## src/rtl/obi_mem_responder.sv

```systemverilog
// obi_mem_responder: OBI slave terminating a crossbar port onto a 1-cycle-read single-port SRAM.
//   clk_i, rst_ni        clock, async active-low reset
//   slave_req_i          OBI request  {req, we, be, addr, wdata}
//   slave_resp_o         OBI response {gnt, rvalid, rdata}
//   mem_*_o / mem_rdata_i SRAM strobe, write enable, byte enables, word address, write/read data
//   oor_o                pulse when an out-of-range request is granted
package obi_pkg;
    typedef struct packed {
        logic        req;
        logic        we;
        logic [3:0]  be;
        logic [31:0] addr;
        logic [31:0] wdata;
    } obi_req_t;
    typedef struct packed {
        logic        gnt;
        logic        rvalid;
        logic [31:0] rdata;
    } obi_resp_t;
endpackage

module obi_mem_responder
    import obi_pkg::*;
#(
    parameter int          MemWords    = 8192,
    parameter int          RespLatency = 1,
    parameter int          GntGap      = 0,
    parameter logic [31:0] ErrData     = 32'hBADCAB1E,
    localparam int         AW          = $clog2(MemWords)
) (
    input  logic          clk_i,
    input  logic          rst_ni,
    input  obi_req_t      slave_req_i,
    output obi_resp_t     slave_resp_o,
    output logic          mem_req_o,
    output logic          mem_we_o,
    output logic [3:0]    mem_be_o,
    output logic [AW-1:0] mem_addr_o,
    output logic [31:0]   mem_wdata_o,
    input  logic [31:0]   mem_rdata_i,
    output logic          oor_o
);
    logic [3:0]             r_gap;
    logic [RespLatency-1:0] r_v;
    logic                   r_we1;
    logic                   r_oor1;
    logic                   w_oor;
    logic                   w_gnt;
    logic                   w_mem;
    logic [31:0]            w_s1_data;
    logic [31:0]            w_out_data;
    logic                   w_unused;

    // byte offset within the word plays no role in a word-wide SRAM
    assign w_unused = ^slave_req_i.addr[1:0];

    assign w_oor = |slave_req_i.addr[31:AW+2];
    // gating with rst_ni keeps gnt low while reset is held
    assign w_gnt = rst_ni && slave_req_i.req && r_gap == 4'd0;
    assign w_mem = w_gnt && !w_oor;

    assign mem_req_o   = w_mem;
    assign mem_we_o    = w_mem && slave_req_i.we;
    assign mem_be_o    = w_mem ? slave_req_i.be : 4'd0;
    assign mem_addr_o  = w_mem ? slave_req_i.addr[AW+1:2] : '0;
    assign mem_wdata_o = w_mem ? slave_req_i.wdata : 32'd0;
    assign oor_o       = w_gnt && w_oor;

    always_ff @(posedge clk_i or negedge rst_ni) begin
        if (!rst_ni) begin
            r_gap  <= 4'd0;
            r_v    <= '0;
            r_we1  <= 1'b0;
            r_oor1 <= 1'b0;
        end else begin
            r_gap  <= w_gnt ? 4'(GntGap) : (r_gap != 4'd0 ? r_gap - 4'd1 : 4'd0);
            r_v    <= (r_v << 1) | RespLatency'(w_gnt);
            r_we1  <= slave_req_i.we;
            r_oor1 <= w_oor;
        end
    end

    // stage 1 data: SRAM read data arrives this cycle, so it is selected combinationally
    assign w_s1_data = r_we1 ? 32'd0 : (r_oor1 ? ErrData : mem_rdata_i);

    if (RespLatency == 1) begin : g_comb
        assign w_out_data = w_s1_data;
    end else begin : g_pipe
        logic [31:0] r_d [2:RespLatency];
        always_ff @(posedge clk_i or negedge rst_ni) begin
            if (!rst_ni) begin
                for (int i = 2; i <= RespLatency; i++) r_d[i] <= 32'd0;
            end else begin
                r_d[2] <= w_s1_data;
                for (int i = 3; i <= RespLatency; i++) r_d[i] <= r_d[i-1];
            end
        end
        assign w_out_data = r_d[RespLatency];
    end

    assign slave_resp_o.gnt    = w_gnt;
    assign slave_resp_o.rvalid = r_v[RespLatency-1];
    assign slave_resp_o.rdata  = r_v[RespLatency-1] ? w_out_data : 32'd0;
endmodule

```

## config.mk

```make
export PLATFORM = asap7
export DESIGN_NAME = obi_mem_responder
export DESIGN_NICKNAME = d
export VERILOG_FILES = /design/src/rtl/obi_mem_responder.sv
export SDC_FILE = /design/constraint.sdc
export NUM_CORES = 1
export LEC_CHECK = 0
export ABC_AREA = 1
export ABC_CLOCK_PERIOD_IN_PS = 148
export BUFFER_PORTS_ARGS = -buffer_cell BUFx2_ASAP7_75t_R
export CORE_MARGIN = 1
export CORE_UTILIZATION = 38
export CORNER = BC
export CTS_CLUSTER_SIZE = 24
export DETAILED_ROUTE_END_ITERATION = 16
export GPL_ROUTABILITY_DRIVEN = 1
export MAX_ROUTING_LAYER = M5
export PLACE_DENSITY = 0.92
export SYNTH_ARGS = -nofsm -noshare
export SYNTH_HDL_FRONTEND = slang
export SYNTH_SLANG_ARGS = --single-unit
export TNS_END_PERCENT = 20
```

## constraint.sdc

```tcl
# times in ps, capacitances in fF
create_clock -name clk_i -period 148 [get_ports clk_i]
set_input_delay 14.8 -clock clk_i [delete_from_list [all_inputs] [get_ports clk_i]]
set_output_delay 14.8 -clock clk_i [all_outputs]
set_load 2 [all_outputs]
```

==> Yosys cells after proc, flatten, opt, wreduce, memory -nomap -nowiden <==
Cells that the tools add are included.
{ "totals": {"wordCells": 22, "input_bits": 104, "reg_bits": 7, "output_inout_bits": 86} }
{ "classes": {"n_reduce_logical": 9, "addsub": 1, "n_mux": 8} }
{ "ops": {"columns": ["op", "count"], "rows": [
  ["$mux W32", 4],
  ["$reduce_or A17 Y1", 1],
  ["$mux W13", 1],
  ["$mux W4", 3],
  ["$logic_and A1 B1 Y1", 5],
  ["$logic_not A4 Y1", 1],
  ["$reduce_bool A4 Y1", 1],
  ["$sub A4 B1 Y4 const B", 1],
  ["$logic_not A1 Y1", 1]
]} }

==> Logic depth before layout (Yosys ltp) <==
Gate-level depths: netlist of the first run.
{ "logic_depth": {"depth_word": 4, "ltp_mapped": 6, "mapped_depth_nobuf": 5} }

==> Worst setup path before layout of the first run <==
OpenSTA, ideal clock, no wires.
{ "synth_path": {"path_kind": "flip-flop to output port", "from": "register r_gap[0]", "to": "output mem_addr_o[0]", "stages_incl_launch_ff": 6, "required_ps": 133.2, "t_arrival_ps": 154.8, "path_slack_ps": -21.6, "path_buffers": 1, "cell_sequence": "DFFASRHQNx1 -> AND3x2 -> AND2x4 -> NAND2x2 -> BUFx12f -> NOR3x2"} }
{ "synth_between": {"elab_chain_cells": 4} }
{ "synth_rtl": {"columns": ["item", "line", "text"], "rows": [
  ["start, declared", "43", "logic [3:0] r_gap;"],
  ["start signal, assigned", "76", "r_gap <= w_gnt ? 4'(GntGap) : (r_gap != 4'd0 ? r_gap - 4'd1 : 4'd0);"],
  ["$logic_not A4 Y1", "59", "assign w_gnt = rst_ni && slave_req_i.req && r_gap == 4'd0;"],
  ["$logic_and A1 B1 Y1", "59", null],
  ["$logic_and A1 B1 Y1", "60", "assign w_mem = w_gnt && !w_oor;"],
  ["$mux W13", "65", "assign mem_addr_o = w_mem ? slave_req_i.addr[AW+1:2] : '0;"],
  ["end, declared", "38", "output logic [AW-1:0] mem_addr_o,"]
]} }
Every way passes these cells.

==> Final worst setup path of the first run <==
{ "layout_path": {"from": "register r_gap[0]", "to": "output mem_wdata_o[20]"} }
{ "layout_between": {"elab_chain_cells": 4} }
{ "layout_rtl": {"columns": ["item", "line", "text"], "rows": [
  ["$logic_not A4 Y1", "59", null],
  ["$logic_and A1 B1 Y1", "59", null],
  ["$logic_and A1 B1 Y1", "60", null],
  ["$mux W32", "66", "assign mem_wdata_o = w_mem ? slave_req_i.wdata : 32'd0;"],
  ["end, declared", "39", "output logic [31:0] mem_wdata_o,"]
]} }
Every way passes these cells.

==> results.md, run 1 <==
- Status: finished, violations left
- Via density: 5.17
- Ys flop type: DFFASRHQNx1
- IO Pins: 190
- DRT iter0 DRCs: 17
- Setup ws final: -54.8 ps
- Final-layout fill cell count: 353
- CTS root buf: BUFx2
- Largest cells by area after synthesis: NOR3x2 50%, DFFASRHQNx1 9.2%, BUFx12f 9.1%
- Yosys top cell area share: 49.5%
- Critical Path AT: 188 ps
- Hold Violations, Final: 0
- Crit path launch type: register
- Die X: 10.7 µm
- Worst slew margin: 92.2%
- Failing checks: setup timing
- Clock sink count: 7
- YS warnings: 1
- Clock Path Buffers: 2
- Share of cells above drive strength 1: 76.8%
- Hold/Removal Path Class: primary input to async pin
- Slew Viols, Final: 0
- Placed cells: 459
- Async set or reset register ratio after synthesis: 100%
- Max Clock Skew: 0.705 ps
- FP Rows: 31
- Minimum clock period: 203 ps
- Mapped Cells: 189
- Cell with the most instances after synthesis: INVx1
- CP required: 133 ps
- Yosys reg bits: 7
- Final ANT Viol Nets: 0
- Residual DRC: 0
- Initial Util: 39.9%
- Sequential element share of the synthesized area: 9.20%
- Core Region: 72.3 µm²
- CP Capture Type: output pin
- Avg Cell Area, Syn: 0.153 µm²
- Overall routing resource usage: 11.4%
- Area leader, netlist: NOR3x2
- Nets@finish: 518
- Clk pin slew, worst setup/hold paths: 11 ps
- Port Buf Inserts: 187
- Mapped cell area: 28.8 µm²
- Synth cell count leaders: 54 x INVx1, 49 x NOR3x2, 19 x OA21x2
- H-tree levels: 1
- Vias in the first global route: 2769
- Layout area overhead: 70.6%
- Unique cell type count in the Yosys netlist: 22
- Util after Layout: 68.0%
- Worst Setup Path Type: register to output pin
- CTS tree: built
- PD cells: 6400 mW/mm²
- Total CTS buffers: 3
- Power, Total: 0.315 mW
- RSZ-0062 raised after global routing: true
- Largest net degree at the start of global routing: 19
- Dpl hpwl: 727 µm
- Setup-failing EPs final: 86
- FMAX: 4930 MHz
- Worst-Margin Slew: 24.8 ps
- Final Non-Filler Cells: 475
- DIE AREA: 115 µm²
- CP max FO: 7
- Grt total ovfl: 0
- Final period utilization: 137%
- First-pass GRT wire length: 1290 µm
- Worst-Skew Late Latency: 27 ps
- First-pass iteration count of the detailed router: 4
- Total wire length: 808 µm
- Maximum VDD drop: 2530 µV
- Vias: 2456
- Die H: 10.7 µm
- Leakage: 31.1 nW
- Antenna cells: 0
- WL/cell: 1.70 µm
- Reg2Reg Depth: 6
- Hold Slack: 4.53 ps
- Final GP Congestion: 0.623
- Max Cap Viol: 0
-- metrics by stage --
| step | cell area [µm²] | TNS, ps | setup WS (ps) |
|---|---|---|---|
| 2_1_floorplan | 29.1 | -1099 | -21.6 |
| 3_3_place_gp | 45.5 | -1505 | -34.4 |
| 3_5_place_dp | 45.5 | -1595 | -36.9 |
| 4_1_cts | 49.0 | -2992 | -54.5 |
| 5_1_grt | 49.2 | -3532 | -64.2 |
| 6_report | 49.2 | -2956 | -54.8 |
-- cell type report --
class                   count  area (µm²)  area share (%)
tie cells                   7       0.306           0.622
flip-flops and latches      7        2.65            5.39
repair buffers            231        20.9            42.5
inverters                  55        2.46            5.01
multi-input cells         109        20.8            42.2
clock buffers               4       0.292           0.593
well taps                  62        1.81            3.67
-- metal layers --
layer / track usage [%] / up-vias / routed length [µm]
M4: 4.83 / 82 / 133
M3: 18.1 / 227 / 364
M7: - / - / 0
M2: 15.7 / 1172 / 234
M6: - / 0 / 0
M1: - / 975 / -
M5: 4.24 / 0 / 75
-- cell usage in the layout, fill, tap and decap left out, drive strengths merged --
| master | netlist | layout |
|---|---|---|
| AND2 | 4 | 4 |
| AND3 | 14 | 14 |
| AO21 | 1 | 1 |
| AOI21 | 1 | 1 |
| BUF | 17 | 235 |
| DFFASRHQN | 7 | 7 |
| INV | 55 | 55 |
| NAND2 | 4 | 4 |
| NAND3 | 1 | 1 |
| NOR2 | 12 | 12 |
| NOR3 | 51 | 51 |
| OA21 | 19 | 19 |
| OR2 | 1 | 1 |
| TIEHI | 1 | 7 |
| XOR2 | 1 | 1 |
-- report_power, final --
group          switching (mW)  internal [mW]
combinational           0.105          0.103
clock                  0.0247         0.0355
sequential           0.000336         0.0469
-- registers in the layout (all words and copies together) (netlist names) --
| signal | count |
|---|---|
| r_gap | 4 |
| r_v | 1 |
| r_oor1 | 1 |
| r_we1 | 1 |
-- worst max-delay path, stage by stage (launching register included) --
cell	delay [ps]
DFFASRHQNx1	42
AND3x2	24
AND2x4	16
NAND2x2	8
BUFx6f	18
BUFx24	23
NOR3x2	9
BUFx3	15
-- final timing paths --
kind	startpoint	to	slack [ps]
max in group asynchronous	rst_ni	r_gap[0]$_DFF_PN0_	130
worst min register to register	r_gap[3]$_DFF_PN0_	r_gap[3]$_DFF_PN0_	54
min in group clk_i	slave_req_i[68]	r_we1$_DFF_PN0_	13
worst max register to register	r_gap[0]$_DFF_PN0_	r_v$_DFF_PN0_	-0.04
worst max-delay path	r_gap[0]$_DFF_PN0_	mem_wdata_o[20]	-55
worst min-delay path	rst_ni	r_we1$_DFF_PN0_	5
-- logic make-up after synthesis --
kind of cell / count (synthesis) / synth area share, %
AND/OR/NAND/NOR: 87 / 63.3
flip-flops: 7 / 9.20
other: 1 / 0.152
AO/OA/AOI/OAI: 21 / 7.43
XOR/XNOR: 1 / 0.556
buffers and inverters: 72 / 19.3
-- repair_timing --
action	4_1_cts	5_1_grt
gates cloned	2	0
gates resized for setup	85	2
endpoints found under the hold margin	8	0
hold buffers	3	0
setup endpoints to repair	86	86
pin swaps	40	2
setup buffers	5	2
(Power assumes the default switching activity.)
==> inputs of run 2 (changes only) <==
HOLD_SLACK_MARGIN = 15.0   (was not set)
RECOVER_POWER = 25   (was not set)
==> run 2 against run 1 <==
  * The flow still finishes with violations (setup timing)
  * Total power increased by 0.33%
  * Count of clock-buffer cells in the layout unchanged
  * Worst setup slack got worse by 0.33 ps
  * Maximum frequency decreased by 0.16%
  * Via count increased by 1.0%
  * Clock skew decreased by 0.12 ps
  * First-iteration DRC count unchanged
  * Cell count increased by 0.42%
  * Sequential cell count unchanged
  * Combinational power about the same
  * Design area increased by 0.27%
  * Largest power group unchanged
  * Highest routed layer unchanged
==> results.md, run 2 (synthesis results as in run 1) <==
- DR WL M4: 134 µm
- Power, Total: 0.316 mW
- Slew Viols, Final: 0
- Nets@finish: 520
- Most used cell, CP: BUFx6f
- Maximum VDD drop: 2530 µV
- Total wire length: 812 µm
- Antenna cells: 0
- Layout area overhead: 71.1%
- M3 routed WL: 367 µm
- Top reg by flops: r_gap
- Clk pin slew, worst setup/hold paths: 11 ps
- FP Rows: 31
- Vias: 2481
- Worst-path cell chain: AND3x2 -> AND2x4 -> NAND2x2 -> BUFx6f -> BUFx24 -> NOR3x2 -> BUFx6f
- Final GP Congestion: 0.623
- Overall routing resource usage: 11.5%
- Top layer in use: M5
- FMAX: 4920 MHz
- Final period utilization: 137%
- Largest net degree at the start of global routing: 19
- Critical Path AT: 188 ps
- Residual DRC: 0
- Crit path launch type: register
- Setup ws final: -55.2 ps
- Worst slew margin: 92.0%
- Die X: 10.7 µm
- First-pass iteration count of the detailed router: 4
- Worst-Margin Slew: 25.4 ps
- RSZ-0062 raised after global routing: true
- CP top delay family: simple AND/OR/NAND/NOR gates
- Final ANT Viol Nets: 0
- CP max FO: 7
- CP required: 133 ps
- M2 wire length: 233 µm
- CTS tree: built
- Total CTS buffers: 3
- Max Clock Skew: 0.582 ps
- Die H: 10.7 µm
- IO Pins: 190
- Hold/Removal Path Class: primary input to async pin
- Port Buf Inserts: 187
- WL/cell: 1.70 µm
- Most common cell after layout, fill and taps aside: BUFx2
- CP peak stage delay: 42 ps
- Worst-Skew Late Latency: 26 ps
- Share of cells above drive strength 1: 76.9%
- Leakage: 31.2 nW
- CTS root buf: BUFx2
- Status: finished, violations left
- Max Cap Viol: 0
- First-pass GRT wire length: 1290 µm
- Dpl hpwl: 727 µm
- Clock sink count: 7
- Hold Slack: 17.9 ps
- PD cells: 6400 mW/mm²
- CP Capture Type: output pin
- Buf/Inv on CP: 3
- DRT iter0 DRCs: 17
- DIE AREA: 115 µm²
- Vias in the first global route: 2785
- Hold Violations, Final: 0
- Most frequent cells in the layout: 134 x BUFx2, 77 x BUFx3, 54 x INVx1
- H-tree levels: 1
- CP max-delay cell: DFFASRHQNx1
- Largest register FFs: 4
- Setup-failing EPs final: 86
- Minimum clock period: 203 ps
- Failing checks: setup timing
- Clock Path Buffers: 2
- Core Region: 72.3 µm²
- Via density: 5.20
- Grt total ovfl: 0
- Initial Util: 39.9%
- Worst Setup Path Type: register to output pin
-- run 2: changes by cell type in the layout (fill, tap and decap cells not counted) --
cell,delta
BUFx2,+3
BUFx3,-1
-- run 2: timing repair --
item                                    CTS  global route
endpoints found under the setup margin   86            86
cloned                                    2             0
pin swaps                                40             2
hold buffers                              5             0
hold endpoints to repair                  8             0
setup buffers                             5             2
gates resized for setup                  85             2
-- run 2: per-layer routing --
layer  GRT usage [%]  vias to the layer above
M1                 -                      980
M2              15.8                     1191
M3              18.1                      228
M4              4.83                       82
M5              4.31                        0
M6                 -                        0
M7                 -                        -
-- run 2: worst paths after layout --
path | depth (start not counted) | slack (ps) | start | to
max | 7 | -55 | r_gap[0]$_DFF_PN0_ | mem_wdata_o[13]
min | 4 | 18 | rst_ni | r_we1$_DFF_PN0_
max reg2reg | 6 | -0.05 | r_gap[0]$_DFF_PN0_ | r_v$_DFF_PN0_
min reg2reg | 2 | 54 | r_gap[3]$_DFF_PN0_ | r_gap[3]$_DFF_PN0_
max in group asynchronous | 4 | 116 | rst_ni | r_gap[0]$_DFF_PN0_
min in group clk_i | 4 | 24 | slave_req_i[68] | r_we1$_DFF_PN0_
-- run 2: worst reg2reg max path: stages, from the launching register on --
cell and delay, ps:
DFFASRHQNx1 42, AND3x2 25, AND2x4 16, NAND2x2 8
BUFx6f 18, BUFx12f 19, INVx5 8
-- run 2: report_power, final --
part           switching (mW)  leakage [nW]  internal, mW
Clock                  0.0249         0.174        0.0355
Sequential           0.000336         0.756        0.0469
Combinational           0.105          30.3         0.103
-- run 2: layout make-up --
cell class | count | area [µm²]
Multi-Input combinational cell | 109 | 20.8
Tie cell | 7 | 0.306
Fill cell | 351 | 23.0
Sequential cell | 7 | 2.65
Timing Repair Buffer | 233 | 21.1
Tap cell | 62 | 1.81
Inverter | 55 | 2.46
Clock buffer | 4 | 0.292
-- run 2: stage by stage --
| step | cell area (µm²) | setup slack, ps | setup TNS (ps) | instances | utilization, % |
|---|---|---|---|---|---|
| after CTS | 49.1 | -54.5 | -2992 | 475 | 67.9 |
| after global routing | 49.3 | -64.2 | -3532 | 477 | 68.2 |
| after floorplan | 29.1 | -21.6 | -1099 | 195 | - |
| after global placement | 45.5 | -34.4 | -1505 | 459 | 62.9 |
| final | 49.3 | -55.2 | -2961 | 477 | 68.2 |
| after detailed placement | 45.5 | -36.9 | -1595 | 459 | 62.9 |
==> inputs of run 3 (changes only) <==
ABC_AREA = not set   (was 1)
CORE_UTILIZATION = 28   (was 38)
PLACE_DENSITY = 0.9   (was 0.92)
==> run 3 against run 2 <==
  * The run still ends with setup timing unresolved
  * First-iteration DRC count increased by 88%
  * Die area decreased by 23%
  * Design area decreased by 30%
  * Sequential share of layout area increased by 2.3 points
  * Via count decreased by 2.9%
  * Clock power increased by 0.7%
  * Cell count decreased by 16%
  * Register-to-register slack improved by 18 ps
  * Global-route usage increased by 1.1 points
  * Maximum frequency increased by 4.4%
==> results.md, run 3 <==
- Worst R2R Start: r_gap[2]$_DFF_PN0_
- Mapped Cells: 139
- CP peak stage delay: 42 ps
- Hold/Removal Path Class: primary input to async pin
- IO Pins: 190
- Final Non-Filler Cells: 401
- Vias: 2409
- Post-DP Area: 31.3 µm²
- Total CTS buffers: 3
- CP required: 133 ps
- CTS root buf: BUFx2
- Sequential element share of the synthesized area: 17.2%
- Final period utilization: 132%
- End of the worst register-to-register path: r_v$_DFF_PN0_
- Avg Cell Area, Syn: 0.111 µm²
- FMAX: 5140 MHz
- M3 routed WL: 302 µm
- Max Cap Viol: 0
- RSZ-0062 raised after global routing: true
- Placed cells: 384
- Synth cell count leaders: 44 x AND4x1, 21 x OA21x2, 15 x AND3x1
- Largest register FFs: 4
- Worst-Skew Late Latency: 27 ps
- Die X: 9.43 µm
- CTS tree: built
- Most common cell after layout, fill and taps aside: BUFx2
- Vias in the first global route: 2380
- WL/cell: 1.92 µm
- M2 wire length: 275 µm
- Largest cells by area after synthesis: AND4x1 29%, DFFASRHQNx1 17%, OA21x2 14%
- Worst slew margin: 89.4%
- Final GP Congestion: 0.628
- Nets@finish: 452
- Largest net degree at the start of global routing: 33
- CP max-delay cell: DFFASRHQNx1
- Post-route cell area: 34.4 µm²
- Leakage: 24.6 nW
- Critical Path AT: 180 ps
- Setup ws final: -46.6 ps
- Clk pin slew, worst setup/hold paths: 11 ps
- Area leader, netlist: AND4x1
- Slew Viols, Final: 0
- Via density: 6.01
- Maximum VDD drop: 2350 µV
- Most used cell, CP: BUFx6f
- Residual DRC: 0
- Yosys reg bits: 7
- Mapped cell area: 15.4 µm²
- Worst-path cell chain: AND4x1 -> NAND2x2 -> INVx4 -> BUFx6f -> AND4x2 -> BUFx6f
- Die H: 9.43 µm
- H-tree levels: 1
- Total wire length: 771 µm
- Async set or reset register ratio after synthesis: 100%
- Final ANT Viol Nets: 0
- Overall routing resource usage: 12.6%
- Port Buf Inserts: 187
- CP max FO: 7
- YS warnings: 1
- First-pass iteration count of the detailed router: 3
- Antenna cells: 0
- Top reg by flops: r_gap
- Share of cells above drive strength 1: 74.4%
- Core Region: 53.9 µm²
- Cell with the most instances after synthesis: AND4x1
- DIE AREA: 88.8 µm²
- FP Rows: 27
- DRT iter0 DRCs: 32
- First-pass GRT wire length: 1090 µm
- Worst-Margin Slew: 33.9 ps
- Status: finished, violations left
- Max Clock Skew: 1.55 ps
- Unique cell type count in the Yosys netlist: 19
- Grt total ovfl: 0
- Crit path launch type: register
- Worst Setup Path Type: register to output pin
- Failing checks: setup timing
- Initial Util: 28.6%
- Clock Path Buffers: 2
- Clock sink count: 7
- Layout area overhead: 123%
- Setup-failing EPs final: 85
- Ys flop type: DFFASRHQNx1
- Reg2Reg Depth: 4
- Power, Total: 0.242 mW
- Hold Violations, Final: 0
- PD cells: 7040 mW/mm²
- DR WL M4: 134 µm
- Dpl hpwl: 617 µm
- Yosys top cell area share: 29.1%
- Minimum clock period: 195 ps
- CP Capture Type: output pin
- Reg-to-reg slack, setup: 18 ps
- Most frequent cells in the layout: 113 x BUFx2, 97 x BUFx3, 44 x AND4x1
-- run 3: changes by cell type after synthesis, moves of 7 or more --
cell	delta
INVx1	-48
NOR3x2	-47
AND4x1	+44
BUFx3	+14
BUFx12f	-10
NOR2x1	-8
AND4x2	+7
-- run 3: final cells by class --
cell class / count / area (µm²)
clock buffer: 4 / 0.292
fill: 278 / 19.5
inverter: 7 / 0.350
multi-input combinational: 102 / 10.6
sequential: 7 / 2.65
tap: 54 / 1.57
tie: 7 / 0.306
timing repair buffer: 219 / 18.5
timing repair inverter: 1 / 0.0729
-- run 3: layer usage --
layer	GRT usage (%)	part of all wire [%]
M6	-	0
M5	4.48	7.5
M7	-	0
M4	6.61	17
M3	17.3	39
M2	19.2	36
-- run 3: critical path, delay by kind of cell (launching register included) --
| kind | cells | cell delay, ps |
|---|---|---|
| flip-flops | 1 | 42 |
| AND/OR/NAND/NOR | 3 | 67 |
| buffers and inverters | 3 | 41 |
-- run 3: worst max-delay path by stage --
stage	start	depth (start not counted)	endpoint
floorplan	r_gap[2]$_DFF_PN0_	5	mem_addr_o[0]
CTS	r_gap[3]$_DFF_PN0_	6	mem_wdata_o[25]
global placement	r_gap[3]$_DFF_PN0_	6	mem_wdata_o[24]
detailed placement	r_gap[2]$_DFF_PN0_	6	mem_wdata_o[25]
finish	r_gap[2]$_DFF_PN0_	6	mem_wdata_o[28]
global route	r_gap[2]$_DFF_PN0_	6	mem_wdata_o[12]
-- run 3: timing repair --
action                                 CTS  global route
endpoints found under the hold margin    8             0
pin swaps                               20            31
gates cloned                             1             6
hold buffers                             5             0
setup buffers                            1             0
gates resized for setup                 78            24
setup endpoints to repair               85            85
-- run 3: kinds of logic after synthesis --
family	Yosys count	synth area share, %
DFF	7	17.2
buffers and inverters	29	14.2
and+or+nand+nor	78	52.6
AOI/OAI and AO/OA	24	15.8
other	1	0.283
-- run 3: power by group --
part           internal (mW)  switching [mW]
logic                 0.0829          0.0513
clock network         0.0355          0.0254
registers             0.0469        0.000271
total                  0.165          0.0769
-- run 3: per-stage QoR --
stage	hold WS [ps]	utilization, %	setup TNS (ps)	worst slack [ps]
floorplan	-2.10	-	-400	-8.35
global placement	17.4	58.0	-577	-15.8
detailed placement	17.4	58.0	-635	-17.7
CTS	16.7	62.0	-2604	-46.6
global route	18.5	63.8	-3157	-53.2
finish	17.9	63.8	-2630	-46.6
